<file path="src/rtl/sensor_poll_ctrl.sv">
// sensor_poll_ctrl
// Periodically triggers a DHT-style sensor driver and waits for its result. It keeps the last
// good humidity/temperature reading, raises threshold alarms with hysteresis, and flags a
// sensor fault after a run of consecutive failed reads.
//
// Ports:
//   clk, rst              system clock; asynchronous active-high reset
//   enable                level, 1 = periodic polling allowed
//   temp_th, hum_th       alarm thresholds (degC, %RH), sampled only when a read is evaluated
//   dht_start             one-cycle trigger to the sensor driver
//   dht_busy, dht_valid   driver status; dht_checksum 1 = good frame
//   dht_hum, dht_temp     driver integer results, captured on dht_valid
//   hum_out, temp_out     last good reading
//   upd                   one-cycle pulse when hum_out/temp_out update
//   temp_alarm, hum_alarm threshold alarms; alarm = temp_alarm | hum_alarm
//   sensor_fault          set after MAX_FAIL consecutive failed reads, cleared by a good read
module sensor_poll_ctrl #(
    parameter int unsigned CLK_HZ     = 40_000_000,
    parameter int unsigned POLL_MS    = 2000,
    parameter int unsigned TIMEOUT_MS = 50,
    parameter int unsigned TEMP_HYST  = 2,
    parameter int unsigned HUM_HYST   = 5,
    parameter int unsigned MAX_FAIL   = 3
) (
    input  logic       clk,
    input  logic       rst,
    input  logic       enable,
    input  logic [7:0] temp_th,
    input  logic [7:0] hum_th,
    output logic       dht_start,
    input  logic       dht_busy,
    input  logic       dht_valid,
    input  logic       dht_checksum,
    input  logic [7:0] dht_hum,
    input  logic [7:0] dht_temp,
    output logic [7:0] hum_out,
    output logic [7:0] temp_out,
    output logic       upd,
    output logic       temp_alarm,
    output logic       hum_alarm,
    output logic       alarm,
    output logic       sensor_fault
);

    localparam int unsigned POLL_CYC    = CLK_HZ / 1000 * POLL_MS;
    localparam int unsigned TMO_CYC     = CLK_HZ / 1000 * TIMEOUT_MS;
    localparam logic [31:0] POLL_LAST   = 32'(POLL_CYC - 1);
    localparam logic [31:0] TMO_LAST    = 32'(TMO_CYC - 1);
    localparam logic [31:0] BUSY_LAST   = 32'd3;
    localparam logic [7:0]  TEMP_HYST_B = 8'(TEMP_HYST);
    localparam logic [7:0]  HUM_HYST_B  = 8'(HUM_HYST);
    localparam logic [3:0]  MAX_FAIL_B  = 4'(MAX_FAIL);

    localparam logic [2:0] S_IDLE        = 3'd0;
    localparam logic [2:0] S_WAIT_POLL   = 3'd1;
    localparam logic [2:0] S_TRIGGER     = 3'd2;
    localparam logic [2:0] S_WAIT_BUSY   = 3'd3;
    localparam logic [2:0] S_WAIT_RESULT = 3'd4;
    localparam logic [2:0] S_EVAL        = 3'd5;

    logic [2:0]  state_q, state_d;
    logic [31:0] poll_cnt_q, poll_cnt_d;
    // Counts cycles in WAIT_BUSY (busy deadline) and in WAIT_RESULT (read timeout).
    logic [31:0] tmo_cnt_q, tmo_cnt_d;
    // Set when the driver delivered a frame; the checksum is judged in EVAL.
    logic        ok_q, ok_d;
    logic [7:0]  cap_hum_q, cap_hum_d;
    logic [7:0]  cap_temp_q, cap_temp_d;
    logic        cap_cks_q, cap_cks_d;

    logic [7:0]  hum_q, temp_q;
    logic        upd_q, temp_alarm_q, hum_alarm_q, fault_q;
    logic [3:0]  fail_cnt_q, fail_inc;

    logic        good_read, bad_read;
    logic [7:0]  temp_clr_lvl, hum_clr_lvl;
    logic        temp_alarm_nx, hum_alarm_nx;

    always_comb begin
        state_d    = state_q;
        poll_cnt_d = '0;
        tmo_cnt_d  = '0;
        ok_d       = ok_q;
        cap_hum_d  = cap_hum_q;
        cap_temp_d = cap_temp_q;
        cap_cks_d  = cap_cks_q;
        case (state_q)
            S_IDLE: begin
                if (enable) state_d = S_WAIT_POLL;
            end
            S_WAIT_POLL: begin
                if (!enable) begin
                    state_d = S_IDLE;
                end else if (poll_cnt_q == POLL_LAST) begin
                    state_d = S_TRIGGER;
                end else begin
                    poll_cnt_d = poll_cnt_q + 32'd1;
                end
            end
            S_TRIGGER: begin
                ok_d    = 1'b0;
                state_d = S_WAIT_BUSY;
            end
            S_WAIT_BUSY: begin
                if (dht_busy) begin
                    state_d = S_WAIT_RESULT;
                end else if (tmo_cnt_q == BUSY_LAST) begin
                    state_d = S_EVAL;
                end else begin
                    tmo_cnt_d = tmo_cnt_q + 32'd1;
                end
            end
            S_WAIT_RESULT: begin
                // valid wins over a simultaneous busy fall
                if (dht_valid) begin
                    ok_d       = 1'b1;
                    cap_hum_d  = dht_hum;
                    cap_temp_d = dht_temp;
                    cap_cks_d  = dht_checksum;
                    state_d    = S_EVAL;
                end else if (!dht_busy || tmo_cnt_q == TMO_LAST) begin
                    state_d = S_EVAL;
                end else begin
                    tmo_cnt_d = tmo_cnt_q + 32'd1;
                end
            end
            S_EVAL: begin
                state_d = enable ? S_WAIT_POLL : S_IDLE;
            end
            default: state_d = S_IDLE;
        endcase
    end

    always_ff @(posedge clk or posedge rst) begin
        if (rst) begin
            state_q    <= S_IDLE;
            poll_cnt_q <= '0;
            tmo_cnt_q  <= '0;
            ok_q       <= 1'b0;
            cap_hum_q  <= '0;
            cap_temp_q <= '0;
            cap_cks_q  <= 1'b0;
        end else begin
            state_q    <= state_d;
            poll_cnt_q <= poll_cnt_d;
            tmo_cnt_q  <= tmo_cnt_d;
            ok_q       <= ok_d;
            cap_hum_q  <= cap_hum_d;
            cap_temp_q <= cap_temp_d;
            cap_cks_q  <= cap_cks_d;
        end
    end

    assign good_read = (state_q == S_EVAL) && ok_q && cap_cks_q;
    assign bad_read  = (state_q == S_EVAL) && !good_read;
    assign fail_inc  = (fail_cnt_q == 4'hF) ? 4'hF : fail_cnt_q + 4'd1;

    // Clear level saturates at 0 so a small threshold can never clear via underflow.
    assign temp_clr_lvl = (temp_th > TEMP_HYST_B) ? temp_th - TEMP_HYST_B : 8'd0;
    assign hum_clr_lvl  = (hum_th > HUM_HYST_B) ? hum_th - HUM_HYST_B : 8'd0;

    always_comb begin
        temp_alarm_nx = temp_alarm_q;
        if (cap_temp_q >= temp_th) begin
            temp_alarm_nx = 1'b1;
        end else if (cap_temp_q < temp_clr_lvl) begin
            temp_alarm_nx = 1'b0;
        end
    end

    always_comb begin
        hum_alarm_nx = hum_alarm_q;
        if (cap_hum_q >= hum_th) begin
            hum_alarm_nx = 1'b1;
        end else if (cap_hum_q < hum_clr_lvl) begin
            hum_alarm_nx = 1'b0;
        end
    end

    always_ff @(posedge clk or posedge rst) begin
        if (rst) begin
            hum_q        <= '0;
            temp_q       <= '0;
            upd_q        <= 1'b0;
            temp_alarm_q <= 1'b0;
            hum_alarm_q  <= 1'b0;
            fail_cnt_q   <= '0;
            fault_q      <= 1'b0;
        end else begin
            upd_q <= good_read;
            if (good_read) begin
                hum_q        <= cap_hum_q;
                temp_q       <= cap_temp_q;
                temp_alarm_q <= temp_alarm_nx;
                hum_alarm_q  <= hum_alarm_nx;
                fail_cnt_q   <= '0;
                fault_q      <= 1'b0;
            end else if (bad_read) begin
                fail_cnt_q <= fail_inc;
                if (fail_inc >= MAX_FAIL_B) fault_q <= 1'b1;
            end
        end
    end

    assign dht_start    = (state_q == S_TRIGGER);
    assign hum_out      = hum_q;
    assign temp_out     = temp_q;
    assign upd          = upd_q;
    assign temp_alarm   = temp_alarm_q;
    assign hum_alarm    = hum_alarm_q;
    assign alarm        = temp_alarm_q | hum_alarm_q;
    assign sensor_fault = fault_q;

endmodule
</file>
<file path="config.mk">
export PLATFORM = asap7
export DESIGN_NAME = sensor_poll_ctrl
export DESIGN_NICKNAME = d
export VERILOG_FILES = /design/src/rtl/sensor_poll_ctrl.sv
export SDC_FILE = /design/constraint.sdc
export NUM_CORES = 1
export LEC_CHECK = 0
export ABC_AREA = 0
export BUFFER_PORTS_ARGS = -buffer_cell BUFx2_ASAP7_75t_R
export CORE_ASPECT_RATIO = 1.75
export CORE_MARGIN = 1.2
export CORE_UTILIZATION = 54
export CORNER = TC
export DETAILED_ROUTE_END_ITERATION = 8
export HOLD_SLACK_MARGIN = 2.0
export PLACE_DENSITY = 0.78
export SLEW_MARGIN = 0
export SYNTH_ARGS = -nofsm -noshare
export SYNTH_HDL_FRONTEND = slang
export SYNTH_SLANG_ARGS = --single-unit
</file>
<file path="constraint.sdc">
# times in ps, capacitances in fF
create_clock -name clk -period 430 [get_ports clk]
set_input_delay 21.5 -clock clk [delete_from_list [all_inputs] [get_ports clk]]
set_output_delay 21.5 -clock clk [all_outputs]
set_load 3 [all_outputs]
</file>
* Word level (Yosys, flattened, before mapping)
Cells that the tools add are included.
** Storage, ports and cells
- Register bits after elaboration :: 109
- Bits in latches :: 0
- Memory bits (writable) :: 0
- Bits in read-only memories :: 0
- Output and inout port bits :: 22
- Logic and storage cells :: 90
- Memories kept :: 0
** Cells by class
- $add $sub $neg :: 5
- Multipliers :: 0
- Div/mod/pow operators :: 0
- Magnitude comparators :: 7
- Eq/ne operators :: 14
- Shift operators :: 0
- Mux-type cells :: 31
- Bitwise gates (word level) :: 1
- Reduce and logical (&&, ||, !) cells :: 18
** Operators with widths (count)
- two-way mux 32 bit :: 7
- adder 32 x 1 -> 32 bit, second input constant :: 2
- one-hot mux 32 bit (2 select lines) :: 1
- == test 32 x 2 -> 1 bit, second input constant :: 1
- == test 32 x 21 -> 1 bit, second input constant :: 1
- == test 32 x 27 -> 1 bit, second input constant :: 1
- two-way mux 3 bit :: 7
- one-hot mux 3 bit (6 select lines) :: 1
- greater-or-equal comparator 8 bit :: 2
- < comparator 8 bit :: 2
- two-way mux 8 bit :: 2
- two-way mux 4 bit :: 3
- AND reduction 2 bit :: 5
- nonzero test 2 bit :: 5
- two-way mux 1 bit :: 9
- inequality test 3 bit, second input constant :: 3
- > comparator 8 x 2 -> 1 bit, second input constant :: 1
- > comparator 8 x 3 -> 1 bit, second input constant :: 1
- subtractor 8 x 2 -> 8 bit, second input constant :: 1
- subtractor 8 x 3 -> 8 bit, second input constant :: 1
- == test 3 x 2 -> 1 bit, second input constant :: 2
- == test 3 bit, second input constant :: 2
- adder 4 x 1 -> 4 bit, second input constant :: 1
- == test 4 bit, second input constant :: 1
- 10 further kinds :: 14

* Longest topological paths before layout
Gate-level depths: netlist of run 1.
- Word-level depth :: 7
- Gate-level depth with buffers :: 9

* Worst setup path after synthesis of run 1
Ideal clock, no wire load.
- Kind :: reg2reg
- Start point :: register poll_cnt_q[0]
- End point :: register poll_cnt_q[27]
- Setup time :: 19.9 ps
- Arrival time :: 405.5 ps
- Data required time :: 410.1 ps
- Path slack :: 4.5 ps
- Cell stages (with the launch flop) :: 8
- Buffers on the path :: 0
- Period minus slack after synthesis :: 425.5 ps
- Cells stage by stage :: DFFASRHQNx1 -> OR5x1 -> OR5x1 -> OR3x1 -> OR5x1 -> OR4x1 -> OAI21x1 -> AND3x2
** On the way
- Word-level cells in the longest chain between the ends :: 4
** Ends and longest elaborated chain
- from (decl) :: line 62 : logic [31:0] poll_cnt_q, poll_cnt_d;
- from (signal assigned) :: line 145 : poll_cnt_q <= poll_cnt_d;
- adder 32 x 1 -> 32 bit / == test 32 x 27 -> 1 bit (equally long branches) :: line 97, 94
- two-way mux 32 bit * :: line 94 : end else if (poll_cnt_q == POLL_LAST) begin
- two-way mux 32 bit * :: line 92 : if (!enable) begin
- two-way mux 32 bit * :: line 87 : case (state_q)
- via poll_cnt_d[27] :: line 62
Mark *: on every way through the listed nets, which the timed path passes. The rest lies on a longest branch.
A chain may end at the register's enable or synchronous reset.

* Worst setup path in the final report of run 1
- Start point :: register poll_cnt_q[3]
- End point :: register poll_cnt_q[25]
The elaborated chain is that of the path after synthesis.

==> flow_summary.json, run 1 <==
{
  "cts_buffers": 9,
  "yosysMostFrequentCell": "DFFASRHQNx1",
  "p_switching_uw": 332,
  "clockBufferDepth": 2,
  "peakVddDrop_uv": 3710,
  "core_region_area_sq_um": 157,
  "outcome": "finished clean",
  "power.internal_uw": 538,
  "fin_area_sq_um": 104,
  "async_flop_share_pct": 100,
  "crit_path_start_kind": "register",
  "rsz0062_at_grt": "no",
  "skew_ps": 5.63,
  "drv_cap": 0,
  "syn_inst": 585,
  "worstPathCellList": "OR5x1, OR5x1, OR3x2, OR5x1, BUFx3, OR3x1, NAND2x1, AND3x1",
  "swShare_pct": 38.2,
  "slew_headroom_pct": 35.1,
  "holdWs_ps": 4.00,
  "drc_errors": 0,
  "path_buf_inv": 1,
  "wl_microns": 1620,
  "grt_pass1_vias": 5918,
  "power_density_nw_per_um2": 8330,
  "grt-busiest-layer": "M3",
  "num_antenna_cells": 0,
  "post_dp_cell_area_sq_um": 100,
  "slew_violations": 0,
  "p_comb_share_pct": 41.0,
  "area_growth_pct": 19.4,
  "crit_family": "simple AND/OR/NAND/NOR gates",
  "cellLeakagePower_nw": 72.1,
  "die_h_microns": 19.2,
  "finalSetupViolCount": 0,
  "start_util_pct": 55.5,
  "antenna_left": 0,
  "worst_path_max_delay_cell": "DFFASRHQNx1",
  "io_buffer_count": 59,
  "synth_top_area_cell": "DFFASRHQNx1",
  "gp_congestion": 0.539,
  "num_vias": 6211,
  "die_w_microns": 12.0,
  "grtUsagem2_pct": 16.4,
  "worst_pin_slew_ps": 208,
  "ys_seq_area_share_pct": 47.3,
  "synth_top_cells_by_area": "DFFASRHQNx1, NAND2x1, OA21x2, AND3x1, OAI21x1",
  "fp-row-count": 61,
  "fin_crit_ps": 410,
  "worstPathArrival_ps": 460,
  "clock-root-buffer": "BUFx4",
  "fin_tns_setup_ps": 0,
  "endpoint_kind": "register",
  "cts_htree_levels": 3,
  "cp_max_fo": 7,
  "grt-ovfl-total": 0,
  "wl_per_cell_microns": 1.76,
  "design.portCount": 60,
  "die-area_sq_um": 231,
  "crit_path_frequent_cell": "OR5x1",
  "hold_violations": 0,
  "power.share.sequential_pct": 41.0,
  "grt_pass1_wl_microns": 2690,
  "gr-usage-m4_pct": 1.81,
  "drive_gt1_share_pct": 33.5,
  "dominantRegCellSynth": "DFFASRHQNx1",
  "total_power_uw": 870,
  "ys_types": 36,
  "place_hpwl_microns": 1210,
  "first_pass_iters": 4,
  "ys_ff_latch": 109,
  "critPathKind": "register to register",
  "syn_avg_cell_area_sq_um": 0.149,
  "clkPwrFrac_pct": 17.9,
  "netlist_area_sq_um": 87.4,
  "cts.sinks": 109,
  "grt_util_all_layers_pct": 8.56,
  "period_share_pct": 95.3,
  "final_nets": 833,
  "fillerInstances": 799,
  "slowest_delay_ps": 71,
  "synth.top_cell.area_share_pct": 47.3,
  "fmax_mhz": 2440,
  "first_iter_violations": 136,
  "viasPerCell": 6.74,
  "ys_warn_count": 1,
  "crit_required_ps": 481,
  "synth_common_cells": "DFFASRHQNx1, NAND2x1, AND3x1",
  "clk_pin_slew_ps": 31,
  "grt_max_degree": 69,
  "use_m3_pct": 20.8,
  "cts_tree": "done",
  "clock_latency_ps": 68,
  "hold_path.class": "input pin to register"
}
==> power groups by stage <==
stage / Clock (mW) / Sequential (mW) / Combinational (mW)
2_1_floorplan: 0 / 0.349 / 0.300
3_3_place_gp: 0 / 0.363 / 0.345
3_5_place_dp: 0 / 0.364 / 0.350
4_1_cts: 0.157 / 0.357 / 0.358
5_1_grt: 0.164 / 0.361 / 0.374
6_report: 0.156 / 0.357 / 0.357
==> final timing paths <==
path	from	slack [ps]	to	depth (start not counted)
max in group asynchronous	rst	288	tmo_cnt_q[5]	4
max reg2reg	poll_cnt_q[3]	20	poll_cnt_q[25]	8
min	hum_th[7]	4	hum_alarm	4
min in group asynchronous	rst	12	upd	3
min reg2reg	sensor_fault	59	sensor_fault	1
max	poll_cnt_q[3]	20	poll_cnt_q[25]	8
==> stage by stage <==
| stage | setup WS [ps] | util [%] | std cells |
|---|---|---|---|
| floorplan | 4.55 | - | 693 |
| global placement | 17.7 | 63.5 | 868 |
| detailed placement | 14.4 | 63.5 | 868 |
| CTS | 9.55 | 66.3 | 920 |
| global route | 7.97 | 66.3 | 921 |
| finish | 20.2 | 66.3 | 921 |
==> worst min-delay path: cells and delay by family <==
kind	cells	cell delay, ps
compound gates	2	35
buf+inv	2	33
==> repair_timing <==
action | 4_1_cts | 5_1_grt
hold buffers | 37 | 1
hold endpoints to repair | 52 | 1
resized for setup | 0 | 1
setup endpoints to repair | 0 | 2
setup buffers | 0 | 0
==> flip-flops by register name, indices dropped and copies added, names as in the netlist <==
register      flops
poll_cnt_q       32
temp_alarm        1
state_q           3
fail_cnt_q        4
cap_cks_q         1
upd               1
sensor_fault      1
hum_alarm         1
tmo_cnt_q        32
hum_out           8
temp_out          8
cap_temp_q        8
cap_hum_q         8
ok_q              1
==> cell families after synthesis <==
family	after synthesis	synth area share, %
compound gates	120	16.2
buf+inv	64	3.97
flops	109	47.3
simple gates	265	28.0
xor+xnor	19	3.50
other cells	1	0.0500
fa+ha+maj	7	1.05
==> layout by cell type (no fill, tap or decap), types with 2 or more instances in the layout <==
master	n
BUFx4	9
OR4x1	19
MAJx2	7
OR2x2	22
TIEHIx1	109
OA211x2	4
OR3x1	33
XOR2x2	13
NOR3x1	5
AOI21x1	4
AO21x1	12
AOI211x1	4
NAND2x1	72
NOR2x1	4
AND3x1	55
AO221x1	5
AO211x2	2
OR5x1	11
AND4x1	8
XNOR2x2	5
OA22x2	3
AND2x2	28
AO31x2	2
INVx3	3
DFFASRHQNx1	109
INVx1	40
BUFx3	15
AO22x1	4
BUFx10	2
AND5x1	5
BUFx2	98
OAI21x1	27
AO32x1	2
OA21x2	48
==> routing by layer <==
metal  vias to the layer above  wire [microns]
M5                           0              45
M1                        2364               -
M2                        3494             510
M7                           -               0
M3                         315             957
M4                          38             106
M6                           0               0
==> layout make-up <==
class / instances / area [sq um] / share of cell area (%)
Clock buffer: 12 / 1.37 / 1.31
Clock inverter: 3 / 0.233 / 0.223
Inverter: 41 / 1.82 / 1.75
Multi-Input combinational cell: 411 / 42.6 / 40.8
Sequential cell: 109 / 41.3 / 39.6
Tap cell: 122 / 3.56 / 3.41
Tie cell: 109 / 4.77 / 4.57
Timing Repair Buffer: 114 / 8.73 / 8.36
No activity file was read; power rests on OpenSTA's default activity.
==> inputs of run 2 (changes only) <==
--- a/config.mk
+++ b/config.mk
@@ -13,7 +13,7 @@
 export CORNER = TC
 export DETAILED_ROUTE_END_ITERATION = 8
 export HOLD_SLACK_MARGIN = 2.0
-export PLACE_DENSITY = 0.78
+export PLACE_DENSITY_LB_ADDON = 0.12
 export SLEW_MARGIN = 0
 export SYNTH_ARGS = -nofsm -noshare
 export SYNTH_HDL_FRONTEND = slang
==> flow_summary.json, run 2 (synthesis gave the netlist of run 1 again) <==
{
  "peakVddDrop_uv": 3980,
  "crit_family": "simple AND/OR/NAND/NOR gates",
  "cts_tree": "done",
  "r2r_slack_ps": 22,
  "cts_resized": 0,
  "hold_violations": 0,
  "multi_input_area_sq_um": 42.6,
  "outcome": "finished clean",
  "place_hpwl_microns": 1200,
  "area_growth_pct": 19.7,
  "critPathKind": "register to register",
  "power_density_nw_per_um2": 8370,
  "clock-root-buffer": "BUFx4",
  "holdWs_ps": 5.53,
  "slowest_delay_ps": 77,
  "worstPathCellList": "OR5x1, OR4x1, OR3x1, OR3x1, OR5x1, XOR2x2, AND2x2",
  "mostFrequentLayoutCells": "DFFASRHQNx1, TIEHIx1, BUFx2",
  "p_switching_uw": 336,
  "min_from": "dht_hum[2]",
  "fp-row-count": 61,
  "cts_hold_buf": 38,
  "grt_pass1_vias": 5962,
  "skew_ps": 6.86,
  "rr_endpoint": "tmo_cnt_q[31]",
  "grt_pass1_wl_microns": 2700,
  "final-seq-area_sq_um": 41.3,
  "holdPathEnd": "cap_hum_q[2]",
  "slew_violations": 0,
  "slew_headroom_pct": 30.7,
  "fin_crit_ps": 408,
  "viasPerCell": 6.63,
  "power.share.sequential_pct": 40.9,
  "io_buffer_count": 59,
  "grt_max_degree": 61,
  "post_dp_cell_area_sq_um": 99.8,
  "m2_length_microns": 552,
  "hold_path.class": "input pin to register",
  "clock_latency_ps": 69,
  "rsz0062_at_grt": "no",
  "cts_buffers": 9,
  "drive_gt1_share_pct": 33.7,
  "cp_max_fo": 7,
  "worst_path_max_delay_cell": "DFFASRHQNx1",
  "cts_htree_levels": 3,
  "drc_errors": 0,
  "first_iter_violations": 108,
  "path_buf_inv": 0,
  "top_regs": "poll_cnt_q: 32 flops, tmo_cnt_q: 32 flops",
  "final_nets": 835,
  "die_h_microns": 19.2,
  "clk_pin_slew_ps": 32,
  "routed-wl-m3_microns": 943,
  "reg2reg_from": "tmo_cnt_q[2]",
  "power.internal_uw": 539,
  "antenna_left": 0,
  "die_w_microns": 12.0,
  "crit_path_start_kind": "register",
  "fmax_mhz": 2450,
  "finalSetupViolCount": 0,
  "design.portCount": 60,
  "start_util_pct": 55.5,
  "num_vias": 6124,
  "cellLeakagePower_nw": 72.0,
  "grt_util_all_layers_pct": 8.60,
  "fin_area_sq_um": 105,
  "wl_m4_microns": 74,
  "wl_microns": 1620,
  "cts.sinks": 109,
  "fin_tns_setup_ps": 0,
  "drv_cap": 0,
  "worst_pin_slew_ps": 222,
  "period_share_pct": 94.9,
  "hold_depth": 4,
  "worstPathArrival_ps": 458,
  "clkPwrFrac_pct": 18.6,
  "core_region_area_sq_um": 157,
  "crit_required_ps": 480,
  "clockBufferDepth": 2,
  "p_comb_share_pct": 40.6,
  "wl_per_cell_microns": 1.76,
  "endpoint_kind": "register",
  "grt-ovfl-total": 0,
  "die-area_sq_um": 231,
  "gp_congestion": 0.541,
  "cts_setup_buffers": 0,
  "first_pass_iters": 3,
  "fillerInstances": 841,
  "num_antenna_cells": 0,
  "swShare_pct": 38.4,
  "r2r.worst_path.cells": 7
}
## run 2: changes by cell type in the layout (fill, tap and decap cells not counted)
cell   change
INVx5      +1
OR3x2      -1
OR3x1      +1
BUFx3      -3
INVx4      +2
BUFx2      +5
INVx3      -2
## run 2: cell type report
type | instances | share of cell area (%)
tie | 109 | 4.56
inverter | 41 | 1.74
sequential | 109 | 39.5
clock buffer | 12 | 1.31
clock inverter | 4 | 0.348
tap | 122 | 3.40
timing repair buffer | 116 | 8.44
multi-input combinational | 411 | 40.7
## run 2: worst reg2reg max path, stage delays in order, from the launching register on
cell         delay (ps)
DFFASRHQNx1          77
OR5x1                56
OR4x1                46
OR3x1                48
OR3x1                50
OR5x1                58
XOR2x2               37
AND2x2               19
## run 2: through the flow
step / util, % / cells / setup WS, ps / total power [mW]
2_1_floorplan: - / 693 / 4.55 / 0.649
3_3_place_gp: 63.4 / 865 / 38.1 / 0.708
3_5_place_dp: 63.4 / 865 / 32.4 / 0.714
4_1_cts: 66.2 / 919 / 25.6 / 0.879
5_1_grt: 66.5 / 924 / 15.9 / 0.909
6_report: 66.5 / 924 / 21.9 / 0.876
## run 2: worst max path at each step
stage          cells past startpoint              to           from
5_1_grt                            7   tmo_cnt_q[31]   tmo_cnt_q[2]
2_1_floorplan                      7  poll_cnt_q[27]  poll_cnt_q[0]
4_1_cts                            7   tmo_cnt_q[31]   tmo_cnt_q[2]
3_3_place_gp                       8  poll_cnt_q[25]  poll_cnt_q[1]
3_5_place_dp                       7   tmo_cnt_q[31]   tmo_cnt_q[2]
6_report                           7   tmo_cnt_q[31]   tmo_cnt_q[2]
## run 2: metal layers
layer	up-vias	share of wire, %	track usage [%]
M1	2370	-	-
M2	3490	34	16.8
M3	222	58	20.8
M4	42	4.6	1.47
M5	0	3.1	2.36
M6	0	0	0
M7	-	0	0
## run 2: power by group through the flow
stage | Clock (mW) | Combinational [mW] | Sequential (mW)
2_1_floorplan | 0 | 0.300 | 0.349
3_3_place_gp | 0 | 0.343 | 0.365
3_5_place_dp | 0 | 0.348 | 0.366
4_1_cts | 0.165 | 0.355 | 0.358
5_1_grt | 0.173 | 0.373 | 0.363
6_report | 0.163 | 0.355 | 0.358
==> inputs of run 3 (changes only) <==
--- a/config.mk
+++ b/config.mk
@@ -8,7 +8,6 @@
 export ABC_AREA = 0
 export BUFFER_PORTS_ARGS = -buffer_cell BUFx2_ASAP7_75t_R
 export CORE_ASPECT_RATIO = 1.75
-export CORE_MARGIN = 1.2
 export CORE_UTILIZATION = 54
 export CORNER = TC
 export DETAILED_ROUTE_END_ITERATION = 8
==> flow_summary.json, run 3 (synthesis gave the netlist of run 1 again) <==
{
  "place_hpwl_microns": 1190,
  "cts.sinks": 109,
  "worstPathCellList": "OR5x1, OR5x1, OR3x1, OR5x1, BUFx3, OR3x1, NAND2x1, AND3x1",
  "grt_pass1_wl_microns": 2710,
  "hold_depth": 4,
  "wl_m4_microns": 87,
  "design.portCount": 60,
  "crit_path_frequent_cell": "OR5x1",
  "cellLeakagePower_nw": 71.4,
  "grt_util_all_layers_pct": 9.22,
  "multi_input_area_sq_um": 42.6,
  "final_nets": 832,
  "antenna_left": 0,
  "reg2reg_from": "poll_cnt_q[3]",
  "highest_layer": "M5",
  "slowest_delay_ps": 72,
  "rsz0062_at_grt": "no",
  "crit_required_ps": 479,
  "cts_htree_levels": 3,
  "drc_errors": 0,
  "r2r.worst_path.cells": 8,
  "slew_violations": 0,
  "skew_ps": 5.25,
  "cp_max_fo": 7,
  "routed-wl-m3_microns": 939,
  "drive_gt1_share_pct": 33.3,
  "worst_pin_slew_ps": 214,
  "fin_crit_ps": 413,
  "fmax_mhz": 2420,
  "mostFrequentLayoutCells": "DFFASRHQNx1, TIEHIx1, BUFx2",
  "start_util_pct": 54.6,
  "fp-row-count": 62,
  "area_growth_pct": 19.3,
  "worstPathArrival_ps": 462,
  "grt_pass1_vias": 5871,
  "critPathKind": "register to register",
  "m2_length_microns": 548,
  "peakVddDrop_uv": 4230,
  "top_regs": "poll_cnt_q: 32 flops, tmo_cnt_q: 32 flops",
  "first_iter_violations": 121,
  "worst_path_max_delay_cell": "DFFASRHQNx1",
  "cts_setup_buffers": 0,
  "gp_congestion": 0.508,
  "holdWs_ps": 4.75,
  "cts_tree": "done",
  "grt-ovfl-total": 0,
  "viasPerCell": 6.67,
  "holdPathEnd": "hum_alarm",
  "hold_violations": 0,
  "endpoint_kind": "register",
  "outcome": "finished clean",
  "clk_pin_slew_ps": 30,
  "die-area_sq_um": 219,
  "fin_tns_setup_ps": 0,
  "num_vias": 6151,
  "clockBufferDepth": 2,
  "finalSetupViolCount": 0,
  "slew_headroom_pct": 33.0,
  "min_from": "hum_th[7]",
  "rr_endpoint": "poll_cnt_q[25]",
  "wl_per_cell_microns": 1.76,
  "first_pass_iters": 3,
  "clock_latency_ps": 67,
  "wl_microns": 1620,
  "die_w_microns": 11.6,
  "grt_max_degree": 70,
  "final-seq-area_sq_um": 41.3,
  "crit_path_start_kind": "register",
  "period_share_pct": 96.1,
  "cts_buffers": 9,
  "fillerInstances": 861,
  "drv_cap": 0,
  "clock-root-buffer": "BUFx4",
  "power_density_nw_per_um2": 8320,
  "io_buffer_count": 59,
  "num_antenna_cells": 0,
  "r2r_slack_ps": 17,
  "cts_resized": 0,
  "cts_hold_buf": 38,
  "core_region_area_sq_um": 160,
  "hold_path.class": "input pin to register",
  "die_h_microns": 18.8
}
run 3: cell types whose count changed in the layout (fill, tap and decap cells not counted), sizes merged:
cell / previous run / this run
BUF: 128 / 125
INV: 45 / 44
run 3: routing by layer:
metal / vias up / track usage (%)
M7: - / 0
M6: 0 / 0
M5: 0 / 2.82
M4: 44 / 1.50
M3: 257 / 21.5
M2: 3486 / 18.6
M1: 2364 / -
run 3: power breakdown:
| part | total (mW) | internal, mW | switching (mW) |
|---|---|---|---|
| clock network | 0.154 | 0.0590 | 0.0947 |
| logic | 0.358 | 0.182 | 0.176 |
| registers | 0.357 | 0.295 | 0.0618 |
run 3: worst max-delay path: cells and delay by family, from the launching register on:
family                 cells  cell delay [ps]
AND/OR/NAND/NOR            7              298
buffers and inverters      1               25
flip-flops                 1               72
run 3: final cells by class:
class / instances / share of cell area [%]
Tap cell: 124 / 3.47
Clock inverter: 3 / 0.238
Multi-Input combinational cell: 411 / 40.9
Sequential cell: 109 / 39.6
Tie cell: 109 / 4.57
Inverter: 41 / 1.75
Timing Repair Buffer: 113 / 8.21
Clock buffer: 12 / 1.29
run 3: how the worst max path moves through the flow:
stage / from / depth (start not counted) / to / slack [ps]
floorplan: poll_cnt_q[0] / 7 / poll_cnt_q[27] / 5
global placement: poll_cnt_q[2] / 8 / poll_cnt_q[25] / 29
detailed placement: poll_cnt_q[2] / 8 / poll_cnt_q[25] / 19
CTS: poll_cnt_q[2] / 7 / poll_cnt_q[27] / 18
global route: poll_cnt_q[3] / 8 / poll_cnt_q[25] / 7
finish: poll_cnt_q[3] / 8 / poll_cnt_q[25] / 17
run 3: stage by stage:
stage          total power, mW  cells  instance area (sq um)  util (%)  setup WS, ps
6_report                 0.868    922                    104      65.2          16.9
5_1_grt                  0.901    922                    104      65.2          7.22
4_1_cts                  0.871    920                    104      65.1          17.8
3_5_place_dp             0.715    867                   99.8      62.4          19.3
3_3_place_gp             0.709    867                   99.8      62.4          28.7
2_1_floorplan            0.649    693                   92.2         -          4.55
